[config.mk]
export PLATFORM = asap7
export DESIGN_NAME = sfifo
export DESIGN_NICKNAME = d
export VERILOG_FILES = /design/src/rtl/sfifo_pkg.sv /design/src/rtl/sfifo_mem.sv /design/src/rtl/sfifo.sv
export SDC_FILE = /design/constraint.sdc
export NUM_CORES = 1
export LEC_CHECK = 0
export BUFFER_PORTS_ARGS = -buffer_cell BUFx2_ASAP7_75t_R
export CORE_MARGIN = 1
export CORE_UTILIZATION = 35
export CORNER = BC
export CTS_BUF_LIST = BUFx4_ASAP7_75t_R BUFx8_ASAP7_75t_R
export CTS_CLUSTER_SIZE = 8
export DETAILED_ROUTE_END_ITERATION = 7
export HOLD_SLACK_MARGIN = 6.0
export MAX_ROUTING_LAYER = M5
export SETUP_SLACK_MARGIN = 2.0
export SYNTH_ARGS = -nofsm -noshare
export SYNTH_HDL_FRONTEND = slang
export SYNTH_SLANG_ARGS = --single-unit
[constraint.sdc]
# times in ps, capacitances in fF
create_clock -name clk -period 540 [get_ports clk]
set_input_delay 0 -clock clk [delete_from_list [all_inputs] [get_ports clk]]
set_output_delay 0 -clock clk [all_outputs]
set_load 5 [all_outputs]
[src/rtl/sfifo_pkg.sv]
// Shared types and elaboration helpers for the sfifo stream buffer.
package sfifo_pkg;
  localparam int DEF_DATA_W = 32;
  localparam int DEF_DEPTH  = 4;
  localparam int DEF_CNT_W  = $clog2(DEF_DEPTH) + 1;

  typedef logic [DEF_DATA_W-1:0] data_t;
  typedef logic [DEF_CNT_W-1:0]  cnt_t;

  function automatic bit is_pow2(input int n);
    return (n > 0) && ((n & (n - 1)) == 0);
  endfunction
endpackage

[src/rtl/sfifo_mem.sv]
// DEPTH x DATA_W storage: one synchronous write port, one asynchronous read port.
module sfifo_mem #(
  parameter int DATA_W = 32,
  parameter int DEPTH  = 4,
  parameter int AW     = $clog2(DEPTH)
) (
  input  logic              clk,
  input  logic              we,
  input  logic [AW-1:0]     waddr,
  input  logic [DATA_W-1:0] wdata,
  input  logic [AW-1:0]     raddr,
  output logic [DATA_W-1:0] rdata
);
  logic [DATA_W-1:0] mem [DEPTH];

  // Contents are deliberately left unreset; validity is tracked by the pointers.
  always_ff @(posedge clk) begin
    if (we) mem[waddr] <= wdata;
  end

  assign rdata = mem[raddr];
endmodule

[src/rtl/sfifo.sv]
// Valid/ready stream FIFO with registered head beat and registered s_ready.
// One-cycle minimum latency, no bypass; s_ready is !full of the post-edge state.
module sfifo
  import sfifo_pkg::*;
#(
  parameter int DATA_W = DEF_DATA_W,
  parameter int DEPTH  = DEF_DEPTH,
  localparam int CNT_W = $clog2(DEPTH) + 1
) (
  input  logic              clk,
  input  logic              reset,
  input  logic              s_valid,
  output logic              s_ready,
  input  logic [DATA_W-1:0] s_data,
  output logic              m_valid,
  input  logic              m_ready,
  output logic [DATA_W-1:0] m_data,
  output logic [CNT_W-1:0]  count,
  output logic              full,
  output logic              empty
);
  localparam int AW = CNT_W - 1;

  if (!is_pow2(DEPTH) || DEPTH < 2) begin : g_bad_depth
    $error("sfifo: DEPTH must be a power of two and at least 2");
  end

  logic [CNT_W-1:0]  wr_ptr, rd_ptr, head_ptr, count_nxt;
  logic [DATA_W-1:0] rdata, head_dat;
  logic              push, pop;

  assign push  = s_valid & s_ready;
  assign pop   = m_valid & m_ready;
  assign empty = (wr_ptr == rd_ptr);
  assign full  = (wr_ptr[AW-1:0] == rd_ptr[AW-1:0]) && (wr_ptr[CNT_W-1] != rd_ptr[CNT_W-1]);

  // Head after this edge; when it is the slot being written now, take the write data.
  assign head_ptr = pop ? rd_ptr + CNT_W'(1) : rd_ptr;
  assign head_dat = (push && (wr_ptr == head_ptr)) ? s_data : rdata;

  always_comb begin
    count_nxt = count;
    case ({push, pop})
      2'b10:   count_nxt = count + CNT_W'(1);
      2'b01:   count_nxt = count - CNT_W'(1);
      default: count_nxt = count;
    endcase
  end

  sfifo_mem #(
    .DATA_W(DATA_W),
    .DEPTH (DEPTH),
    .AW    (AW)
  ) u_mem (
    .clk  (clk),
    .we   (push),
    .waddr(wr_ptr[AW-1:0]),
    .wdata(s_data),
    .raddr(head_ptr[AW-1:0]),
    .rdata(rdata)
  );

  always_ff @(posedge clk or posedge reset) begin
    if (reset) begin
      wr_ptr  <= '0;
      rd_ptr  <= '0;
      count   <= '0;
      s_ready <= 1'b0;
      m_valid <= 1'b0;
      m_data  <= '0;
    end else begin
      if (push) wr_ptr <= wr_ptr + CNT_W'(1);
      rd_ptr  <= head_ptr;
      count   <= count_nxt;
      s_ready <= (count_nxt != CNT_W'(DEPTH));
      m_valid <= (count_nxt != '0);
      if (pop || (push && empty)) m_data <= head_dat;
    end
  end

  property p_src_hold;
    @(posedge clk) disable iff (reset)
      (s_valid && !s_ready) |=> (s_valid && $stable(s_data));
  endproperty
  a_src_hold: assert property (p_src_hold);
endmodule

==> impl_metrics.csv, run 1 <==
group,metric,value,unit
grt,grt_pass1_vias,7721,
clock_tree,post_cts.repair.setup_buffers,0,
layout,drive_above_1_share,36.0,%
power,ir_drop,4740,uV
grt,grt_pass1_wl,3.91,mm
synthesis,synthArstFlopShare,25.1,%
detailed_routing,routed.top_layer,"M5",
sta,min_period,373,ps
detailed_routing,ant_nets,0,
setup_path,cp-startpoint,"m_valid$_DFF_PP0_",
clock_tree,cts.htree.levels,4,
power,total_power,0.00295,W
synthesis,synth_common_cells,"NOR2x1 (132), AO21x1 (131), DFFHQNx1 (128)",
detailed_routing,vias,8225,
grt,grt_max_degree,66,
layout,area_growth,22.6,%
sta,finalSetupViolations,0,
sta,worst_pin_slew,250,ps
setup_path,crit_type,"flop to flop",
layout,antenna_cells,0,
floorplan,die_y,20.2,um
layout,fin_util,43.2,%
synthesis,yosysTopAreaCellShare,32.3,%
clock_tree,cts.sinks,171,
floorplan,coreArea,328,um^2
clock_tree,clk_latency,62,ps
detailed_routing,drtPass1Iterations,3,
setup_path,crit_required,593,ps
clock_tree,clk_pin_slew_worst_paths,16,ps
detailed_routing,routed_wl,2.47,mm
placement,dp_hpwl,1.34,mm
power,p_leak,75.8,nW
synthesis,avgSynthCellArea,0.142,um^2
synthesis,ys.flop_type,"DFFHQNx1",
synthesis,synth_seq_area_share,46.4,%
sta,fmax,2680,MHz
detailed_routing,viasPerCell,6.70,
synthesis,yosys.area.top_type,"DFFHQNx1",
setup_path,critPathArrivalTime,426,ps
synthesis,synth_cell_types,33,
sta,max_slew_margin,22.0,%
setup_path,reg2reg_from,"m_valid$_DFF_PP0_",
floorplan,pin_count,75,
synthesis,synthCells,815,
floorplan,dieArea,407,um^2
sta,drv_slew,0,
placement,portBuffers,74,
floorplan,initial_core_util,35.2,%
detailed_routing,wl_m3,1.20,mm
floorplan,die_w,20.2,um
sta,rsz0062_at_grt,"no",
setup_path,startpoint_type,"flop",
clock_tree,cts-root-buf,"BUFx4",
setup_path,critPathCaptureType,"flop",
clock_tree,cts_buffers,17,
grt,grt.overflow.total,0,
floorplan,std_cell_rows,67,
flow_run,maxCapViolCount,0,
worst_hold_path,hp-class,"input port to asynchronous set/reset pin",
detailed_routing,wl_per_cell,2.01,um
power,power-per-cell-area,20800,nW/um^2
layout,layout.nets,1117,
detailed_routing,wl_m2,1.09,mm
synthesis,yosys_warnings,1,
sta,finalSetupTns,0,ps
clock_tree,max-clock-path-buffers,2,
setup_path,worstPathMaxFanout,36,
status,status,"complete, no violations",
sta,hold_viol_final,0,
synthesis,yosysMostFrequentCell,"NOR2x1",
detailed_routing,route.m4.wl,143,um
detailed_routing,dr.first_iter.drc_count,116,
grt,grtUsageTotal,9.64,%
synthesis,synth_area_leaders,"DFFHQNx1 (32%), DFFASRHQNx1 (14%), NOR2x1 (10%)",
synthesis,netlist_area,116,um^2
detailed_routing,drc,0,
synthesis,ys_ff_latch,171,
placement,routabilityCongestion,0.549,
clock_tree,cts_tree,"built",
sta,finalCritPeriodShare,69.0,%
sta,clock_skew,6.81,ps
-- per-layer routing --
metal,global-route usage [%],vias up
M5,1.36,0
M1,-,3299
M3,15.1,318
M6,-,0
M4,1.59,51
M2,17.9,4557
M7,-,-
-- sequential cells by signal, summed over array words and instances (netlist names) --
register / count
count: 3
m_data: 32
m_valid: 1
rd_ptr: 3
s_ready: 1
u_mem.mem: 128
wr_ptr: 3
-- kinds of logic (layout without fill, tap and decap cells) --
kind of cell | count (synthesis) | in the layout | share of synthesized area (%)
other cells | 1 | 43 | 0.0379
xor+xnor | 13 | 13 | 1.80
buf+inv | 114 | 350 | 6.23
simple gates | 284 | 284 | 22.0
fa+ha+maj | 1 | 1 | 0.177
compound gates | 231 | 231 | 23.3
flops | 171 | 171 | 46.4
-- cells in the final DEF (no fill, tap or decap), types with 4 or more instances in the layout --
master and n:
AO21x1 131, INVx6 4, BUFx8 16, AND2x2 6, OR3x1 6, XNOR2x2 10
NOR2x1 132, BUFx3 5, DFFHQNx1 128, NAND2x1 6, AND3x1 65, OA211x2 31
DFFASRHQNx1 43, BUFx2 266, INVx1 43, OR4x1 32, OR2x2 31, AOI211x1 63
TIEHIx1 43
-- area by class of cell --
| class | instances | area [um^2] |
|---|---|---|
| Clock inverter | 15 | 2.45 |
| Sequential cell | 171 | 53.6 |
| Fill cell | 1698 | 187 |
| Tap cell | 134 | 3.91 |
| Clock buffer | 17 | 2.90 |
| Tie cell | 43 | 1.88 |
| Inverter | 46 | 2.07 |
| Multi-Input combinational cell | 529 | 54.7 |
| Timing Repair Buffer | 272 | 20.1 |
-- stage by stage --
step                      cells  hold WS, ps  cell area, um^2  worst slack (ps)
after global placement     1002         21.0              122               166
after floorplan             857         3.58              117               320
final                      1227         5.38              142               167
after global routing       1227         6.80              142               148
after CTS                  1226         6.05              142               164
after detailed placement   1003         20.8              122               167
-- worst paths after layout --
check / depth (start not counted) / slack, ps / endpoint
max: 6 / 167 / m_data[10]$_DFFE_PP0P_
min: 6 / 5 / m_data[4]$_DFFE_PP0P_
max reg2reg: 6 / 167 / m_data[10]$_DFFE_PP0P_
min reg2reg: 1 / 43 / m_data[21]$_DFFE_PP0P_
max in group asynchronous: 6 / 500 / m_data[21]$_DFFE_PP0P_
min in group clk: 6 / 8 / u_mem.mem[1][22]$_DFFE_PP_
-- timing repair --
action,4_1_cts,5_1_grt
gates resized for setup,0,0
setup endpoints to repair,0,0
hold endpoints to repair,212,1
hold buffers,191,1
-- critical path, stage by stage, from the launching register on --
cell and delay [ps]:
DFFASRHQNx1 54, OR3x2 64, XNOR2x2 82, INVx3 75, AOI211x1 18, OR4x1 28
OA211x2 28
-- where the power goes --
| part | internal [W] | switching [W] |
|---|---|---|
| registers | 0.000925 | 0.000174 |
| clock network | 0.000162 | 0.000211 |
| logic | 0.000747 | 0.000733 |
Note: power is estimated with default switching activity, not from simulation.
==> inputs of run 2 (changes only) <==
- clock period: 540 -> 380 ps (I/O delays scaled with it)
==> run 2 against run 1 <==
Compared with the run above:
- register-to-register slack lost 86 ps
- clock-buffer cell count grew 10
- combinational power is 41% higher
- die area stayed put
- largest power group unchanged
- flip-flop and latch count is the same
- critical endpoint is now m_data[26]$_DFFE_PP0P_
- sequential power increased by 43%
- final cell count up 1.1%
- sequential share of layout area shrank 0.19 points
==> impl_metrics.csv, run 2 (synthesis gave the netlist of run 1 again) <==
group,metric,value,unit
power,total_power,0.00420,W
floorplan,coreArea,328,um^2
sta,finalSetupTns,0,ps
layout,fin_util,43.4,%
clock_tree,cts-resized-gates,0,
clock_tree,clk_pin_slew_worst_paths,14,ps
detailed_routing,viasPerCell,6.72,
sta,fmax,3350,MHz
sta,min_period,299,ps
detailed_routing,drtPass1Iterations,4,
setup_path,cp-startpoint,"m_valid$_DFF_PP0_",
layout,top_register,"u_mem.mem",
clock_tree,cts.htree.levels,4,
placement,place_inst,1012,
setup_path,reg2reg_slack,81,ps
layout,layout.nets,1131,
grt,grtUsageTotal,9.89,%
setup_path,worstPathMaxFanout,30,
setup_path,critPathCaptureType,"flop",
power,ir_drop,5880,uV
floorplan,dieArea,407,um^2
layout,stdcell_count,1241,
clock_tree,cts_tree,"built",
floorplan,initial_core_util,35.2,%
status,status,"complete, no violations",
detailed_routing,routed_wl,2.51,mm
clock_tree,cts.sinks,171,
power,p_leak,77.2,nW
setup_path,crit_required,433,ps
setup_path,startpoint_type,"flop",
floorplan,std_cell_rows,67,
sta,max_slew_margin,57.2,%
grt,grt.overflow.total,0,
flow_run,maxCapViolCount,0,
setup_path,critPathCapture,"m_data[26]$_DFFE_PP0P_",
layout,multi_input_area,54.7,um^2
power,power-per-cell-area,29500,nW/um^2
placement,portBuffers,74,
grt,grt_pass1_wl,3.96,mm
clock_tree,cts_hold_buffers,195,
sta,rsz0062_at_grt,"no",
sta,finalCritPeriodShare,78.6,%
worst_hold_path,hp-class,"input port to flop",
clock_tree,post_cts.repair.setup_buffers,0,
layout,mostFrequentLayoutCell,"BUFx2",
layout,final_cell_mix,"BUFx2 (271), NOR2x1 (132), AO21x1 (131)",
placement,routabilityCongestion,0.572,
setup_path,crit_type,"flop to flop",
sta,hold_viol_final,0,
detailed_routing,drc,0,
layout,antenna_cells,0,
clock_tree,cts_buffers,17,
sta,hold_slack,8.30,ps
setup_path,rr_worst_depth,6,
floorplan,die_y,20.2,um
detailed_routing,dr.first_iter.drc_count,233,
layout,largest_reg_flops,128,
sta,finalSetupViolations,0,
layout,area_growth,23.2,%
floorplan,die_w,20.2,um
clock_tree,cts-root-buf,"BUFx4",
detailed_routing,ant_nets,0,
setup_path,rr_endpoint,"m_data[26]$_DFFE_PP0P_",
sta,drv_slew,0,
detailed_routing,wl_per_cell,2.02,um
clock_tree,max-clock-path-buffers,2,
sta,worst_pin_slew,137,ps
layout,nFillCells,1674,
floorplan,pin_count,75,
setup_path,critPathArrivalTime,352,ps
layout,register_area,53.6,um^2
clock_tree,clk_latency,59,ps
layout,drive_above_1_share,36.9,%
detailed_routing,vias,8344,
grt,grt_pass1_vias,7914,
setup_path,reg2reg_from,"m_valid$_DFF_PP0_",
grt,grt_max_degree,65,
layout,largestRegisters,"u_mem.mem (128), m_data (32)",
sta,clock_skew,4.26,ps
placement,dp_hpwl,1.46,mm
-- run 2: changes by cell type in the layout (fill, tap and decap cells not counted), moves of 2 or more --
| cell | delta |
|---|---|
| BUFx2 | +5 |
| BUFx3 | +5 |
| BUFx4 | +3 |
| BUFx6f | +5 |
| BUFx8 | +7 |
| CKINVDCx5p33 | -3 |
| INVx5 | -2 |
| INVx6 | -4 |
-- run 2: power by group --
part           switching (W)  internal, W  total (W)
combinational        0.00105      0.00104    0.00209
clock               0.000244     0.000303   0.000548
sequential          0.000248      0.00132    0.00157
total                0.00155      0.00266    0.00420
-- run 2: area by class of cell --
class / instances / share of cell area (%)
Inverter: 46 / 1.45
Sequential cell: 171 / 37.7
Timing Repair Buffer: 286 / 15.0
Clock inverter: 5 / 0.256
Clock buffer: 27 / 3.11
Multi-Input combinational cell: 529 / 38.4
Tie cell: 43 / 1.32
Tap cell: 134 / 2.74
-- run 2: per-stage QoR --
step	setup slack, ps	cell area (um^2)
2_1_floorplan	160	117
3_3_place_gp	92.6	123
3_5_place_dp	90.1	123
4_1_cts	84.6	142
5_1_grt	74.6	142
6_report	81.4	142
-- run 2: worst min path at each step --
stage	slack [ps]	endpoint	start	depth (start not counted)
detailed placement	21	u_mem.mem[1][30]$_DFFE_PP_	s_data[30]	2
global route	7	u_mem.mem[3][18]$_DFFE_PP_	s_data[18]	6
CTS	6	m_data[8]$_DFFE_PP0P_	reset	6
floorplan	4	u_mem.mem[0][0]$_DFFE_PP_	s_data[0]	1
global placement	21	u_mem.mem[1][30]$_DFFE_PP_	s_data[30]	2
finish	8	u_mem.mem[2][4]$_DFFE_PP_	s_data[4]	6
-- run 2: worst max-delay path, stage by stage (launching register included) --
cell and delay [ps]:
DFFASRHQNx1 53, OR3x2 52, NAND2x2 52, BUFx6f 35, AOI211x1 23, OR4x1 29, OA211x2 29
-- run 2: per-layer routing --
metal / track usage [%] / wire length (um) / vias up
M1: - / - / 3327
M2: 18.1 / 1110 / 4644
M3: 15.3 / 1210 / 313
M4: 1.90 / 143 / 60
M5: 1.61 / 48 / 0
M6: - / 0 / 0
M7: - / 0 / -
==> inputs of run 3 (changes only) <==
- ABC_AREA: unset -> 1
- clock period: 380 -> 250 ps (I/O delays scaled with it)
==> run 3 against run 2 <==
Compared with the run above:
- clock power rose by 46%
- core utilization fell by 0.60 points
- clock-buffer cell count fell by 9
- register-to-register slack got worse by 66 ps
- largest cell class unchanged
- largest power group unchanged
==> impl_metrics.csv, run 3 <==
group,metric,value,unit
status,status,"complete, no violations",
synthesis,synth_cell_types,31,
floorplan,die_y,21.6,um
floorplan,initial_core_util,35.4,%
detailed_routing,route.m4.wl,163,um
placement,dp_hpwl,1.71,mm
synthesis,synthCells,963,
detailed_routing,routed_wl,2.82,mm
synthesis,synthArstFlopShare,25.1,%
grt,m2_usage,18.7,%
placement,pre_cts_ws,14.6,ps
sta,min_period,235,ps
floorplan,coreArea,380,um^2
layout,drive_above_1_share,35.2,%
synthesis,synth_adder_area_share,0.152,%
flow_run,maxCapViolCount,0,
layout,largestRegisters,"u_mem.mem (128), m_data (32)",
setup_path,crit_type,"flop to flop",
grt,grt_pass1_wl,4.53,mm
synthesis,yosys_warnings,1,
setup_path,worstPathMaxFanout,27,
setup_path,critPathArrivalTime,280,ps
clock_tree,cts-resized-gates,0,
synthesis,yosysTopAreaCellShare,27.8,%
synthesis,synth_common_cells,"NAND2x1 (136), DFFHQNx1 (128), OAI21x1 (101)",
detailed_routing,wl_per_cell,2.01,um
sta,max_slew_margin,61.9,%
layout,layout.nets,1285,
sta,fmax,4260,MHz
detailed_routing,drtPass1Iterations,4,
synthesis,synthSimpleGateAreaFrac,24.7,%
sta,finalSetupTns,0,ps
detailed_routing,ant_nets,0,
setup_path,crit_required,295,ps
setup_path,critPathCaptureType,"flop",
synthesis,synth_compound_area_share,26.7,%
detailed_routing,wl_m3,1.36,mm
worst_hold_path,hp-class,"input port to asynchronous set/reset pin",
sta,rsz0062_at_grt,"no",
grt,use_m3,15.2,%
sta,finalSetupViolations,0,
clock_tree,cts_tree,"built",
clock_tree,cts.sinks,171,
grt,grtUsageTotal,9.99,%
layout,top_register,"u_mem.mem",
grt,grt_busiest_layer,"M2",
detailed_routing,vias,9359,
layout,area_growth,20.9,%
detailed_routing,wl_m2,1.26,mm
clock_tree,clk_pin_slew_worst_paths,16,ps
synthesis,yosys.area.top_type,"DFFHQNx1",
synthesis,ys_ff_latch,171,
power,ir_drop,12000,uV
floorplan,std_cell_rows,72,
clock_tree,clk_latency,62,ps
sta,worst_pin_slew,122,ps
grt,grt.overflow.total,0,
grt,grt_pass1_vias,8864,
synthesis,netlist_area,134,um^2
synthesis,avgSynthCellArea,0.140,um^2
layout,mostFrequentLayoutCell,"BUFx2",
synthesis,synth_seq_area_share,39.9,%
layout,antenna_cells,0,
setup_path,startpoint_type,"flop",
placement,routabilityCongestion,0.589,
detailed_routing,viasPerCell,6.66,
floorplan,pin_count,75,
power,power-per-cell-area,43200,nW/um^2
synthesis,yosysMostFrequentCell,"NAND2x1",
sta,drv_slew,0,
grt,use_m4,2.17,%
clock_tree,cts.htree.levels,4,
sta,hold_viol_final,0,
sta,finalCritPeriodShare,93.9,%
floorplan,dieArea,466,um^2
sta,setup_ws,15.3,ps
layout,largest_reg_flops,128,
detailed_routing,dr.first_iter.drc_count,189,
clock_tree,max-clock-path-buffers,2,
synthesis,synthXorXnorAreaFrac,1.69,%
floorplan,die_w,21.6,um
synthesis,ys.flop_type,"DFFHQNx1",
clock_tree,cts-root-buf,"BUFx4",
synthesis,synth_comb_area_leader,"compound AO/OA/AOI/OAI gates",
sta,clock_skew,5.69,ps
power,p_leak,88.6,nW
detailed_routing,drc,0,
synthesis,synth_area_leaders,"DFFHQNx1 (28%), DFFASRHQNx1 (12%), NAND2x1 (8.8%)",
placement,portBuffers,74,
grt,grt_max_degree,44,
clock_tree,cts_buffers,17,
layout,final_cell_mix,"BUFx2 (264), NAND2x1 (136), DFFHQNx1 (128)",
run 3: changes by cell type after synthesis, sizes merged, moves of 64 or more:
cell	previous run	this run
AO21	131	66
NAND2	7	139
NOR3	1	65
OAI21	1	101
OA21	1	66
AOI21	1	100
run 3: logic make-up (layout without fill, tap and decap cells):
family / count (synthesis) / count (layout)
other: 1 / 43
AOI/OAI and AO/OA: 333 / 333
and+or+nand+nor: 318 / 318
xor gates and xnor gates: 14 / 14
adders and majority gates: 1 / 1
DFF: 171 / 171
buffers and inverters: 125 / 381
run 3: critical path: stages (launching register included):
cell and delay, ps:
DFFASRHQNx1 64, INVx1 32, XOR2x2 35, BUFx6f 29, OAI21x1 16, NAND2x1 12
NOR2x1 9, OAI21x1 11
run 3: repair_timing:
action | CTS | global route
setup endpoints to repair | 0 | 10
endpoints found under the hold margin | 212 | 4
hold buffers | 189 | 1
setup buffers | 0 | 3
run 3: where the power goes:
group	internal [W]	switching (W)
registers	0.00195	0.000440
clock network	0.000360	0.000439
logic	0.00169	0.00214
total	0.00400	0.00302
run 3: area by class of cell:
class	count	area [um^2]
flip-flops and latches	171	53.6
well taps	144	4.20
fillers	1945	217
repair buffers	300	23.9
inverters	49	2.29
clock inverters	14	1.79
tie cells	43	1.88
multi-input cells	666	71.8
clock buffers	18	3.08
run 3: final timing paths:
path	startpoint	to	slack, ps	depth (start not counted)
setup / recovery	rd_ptr[1]$_DFF_PP0_	m_data[26]$_DFFE_PP0P_	15	7
min in group clk	m_ready	rd_ptr[0]$_DFF_PP0_	12	5
max in group asynchronous	reset	m_data[26]$_DFFE_PP0P_	211	6
hold / removal	reset	s_ready$_DFF_PP0_	7	6
setup reg to reg	rd_ptr[1]$_DFF_PP0_	m_data[26]$_DFFE_PP0P_	15	7
hold reg to reg	u_mem.mem[0][5]$_DFFE_PP_	u_mem.mem[0][5]$_DFFE_PP_	47	2
run 3: layer usage:
layer,part of all wire [%],vias to the layer above
M3,48,298
M6,0,0
M7,0,-
M4,5.8,60
M1,-,3701
M2,45,5300
M5,1.6,0
run 3: metrics by stage:
stage	cell area, um^2	std cells	hold slack, ps	utilization, %	power (W)
detailed placement	143	1180	22.1	37.8	0.00612
global placement	143	1180	21.7	37.8	0.00611
CTS	162	1401	6.57	42.7	0.00705
global route	163	1405	6.77	42.8	0.00729
floorplan	136	1005	3.58	-	0.00568
finish	163	1405	6.71	42.8	0.00702
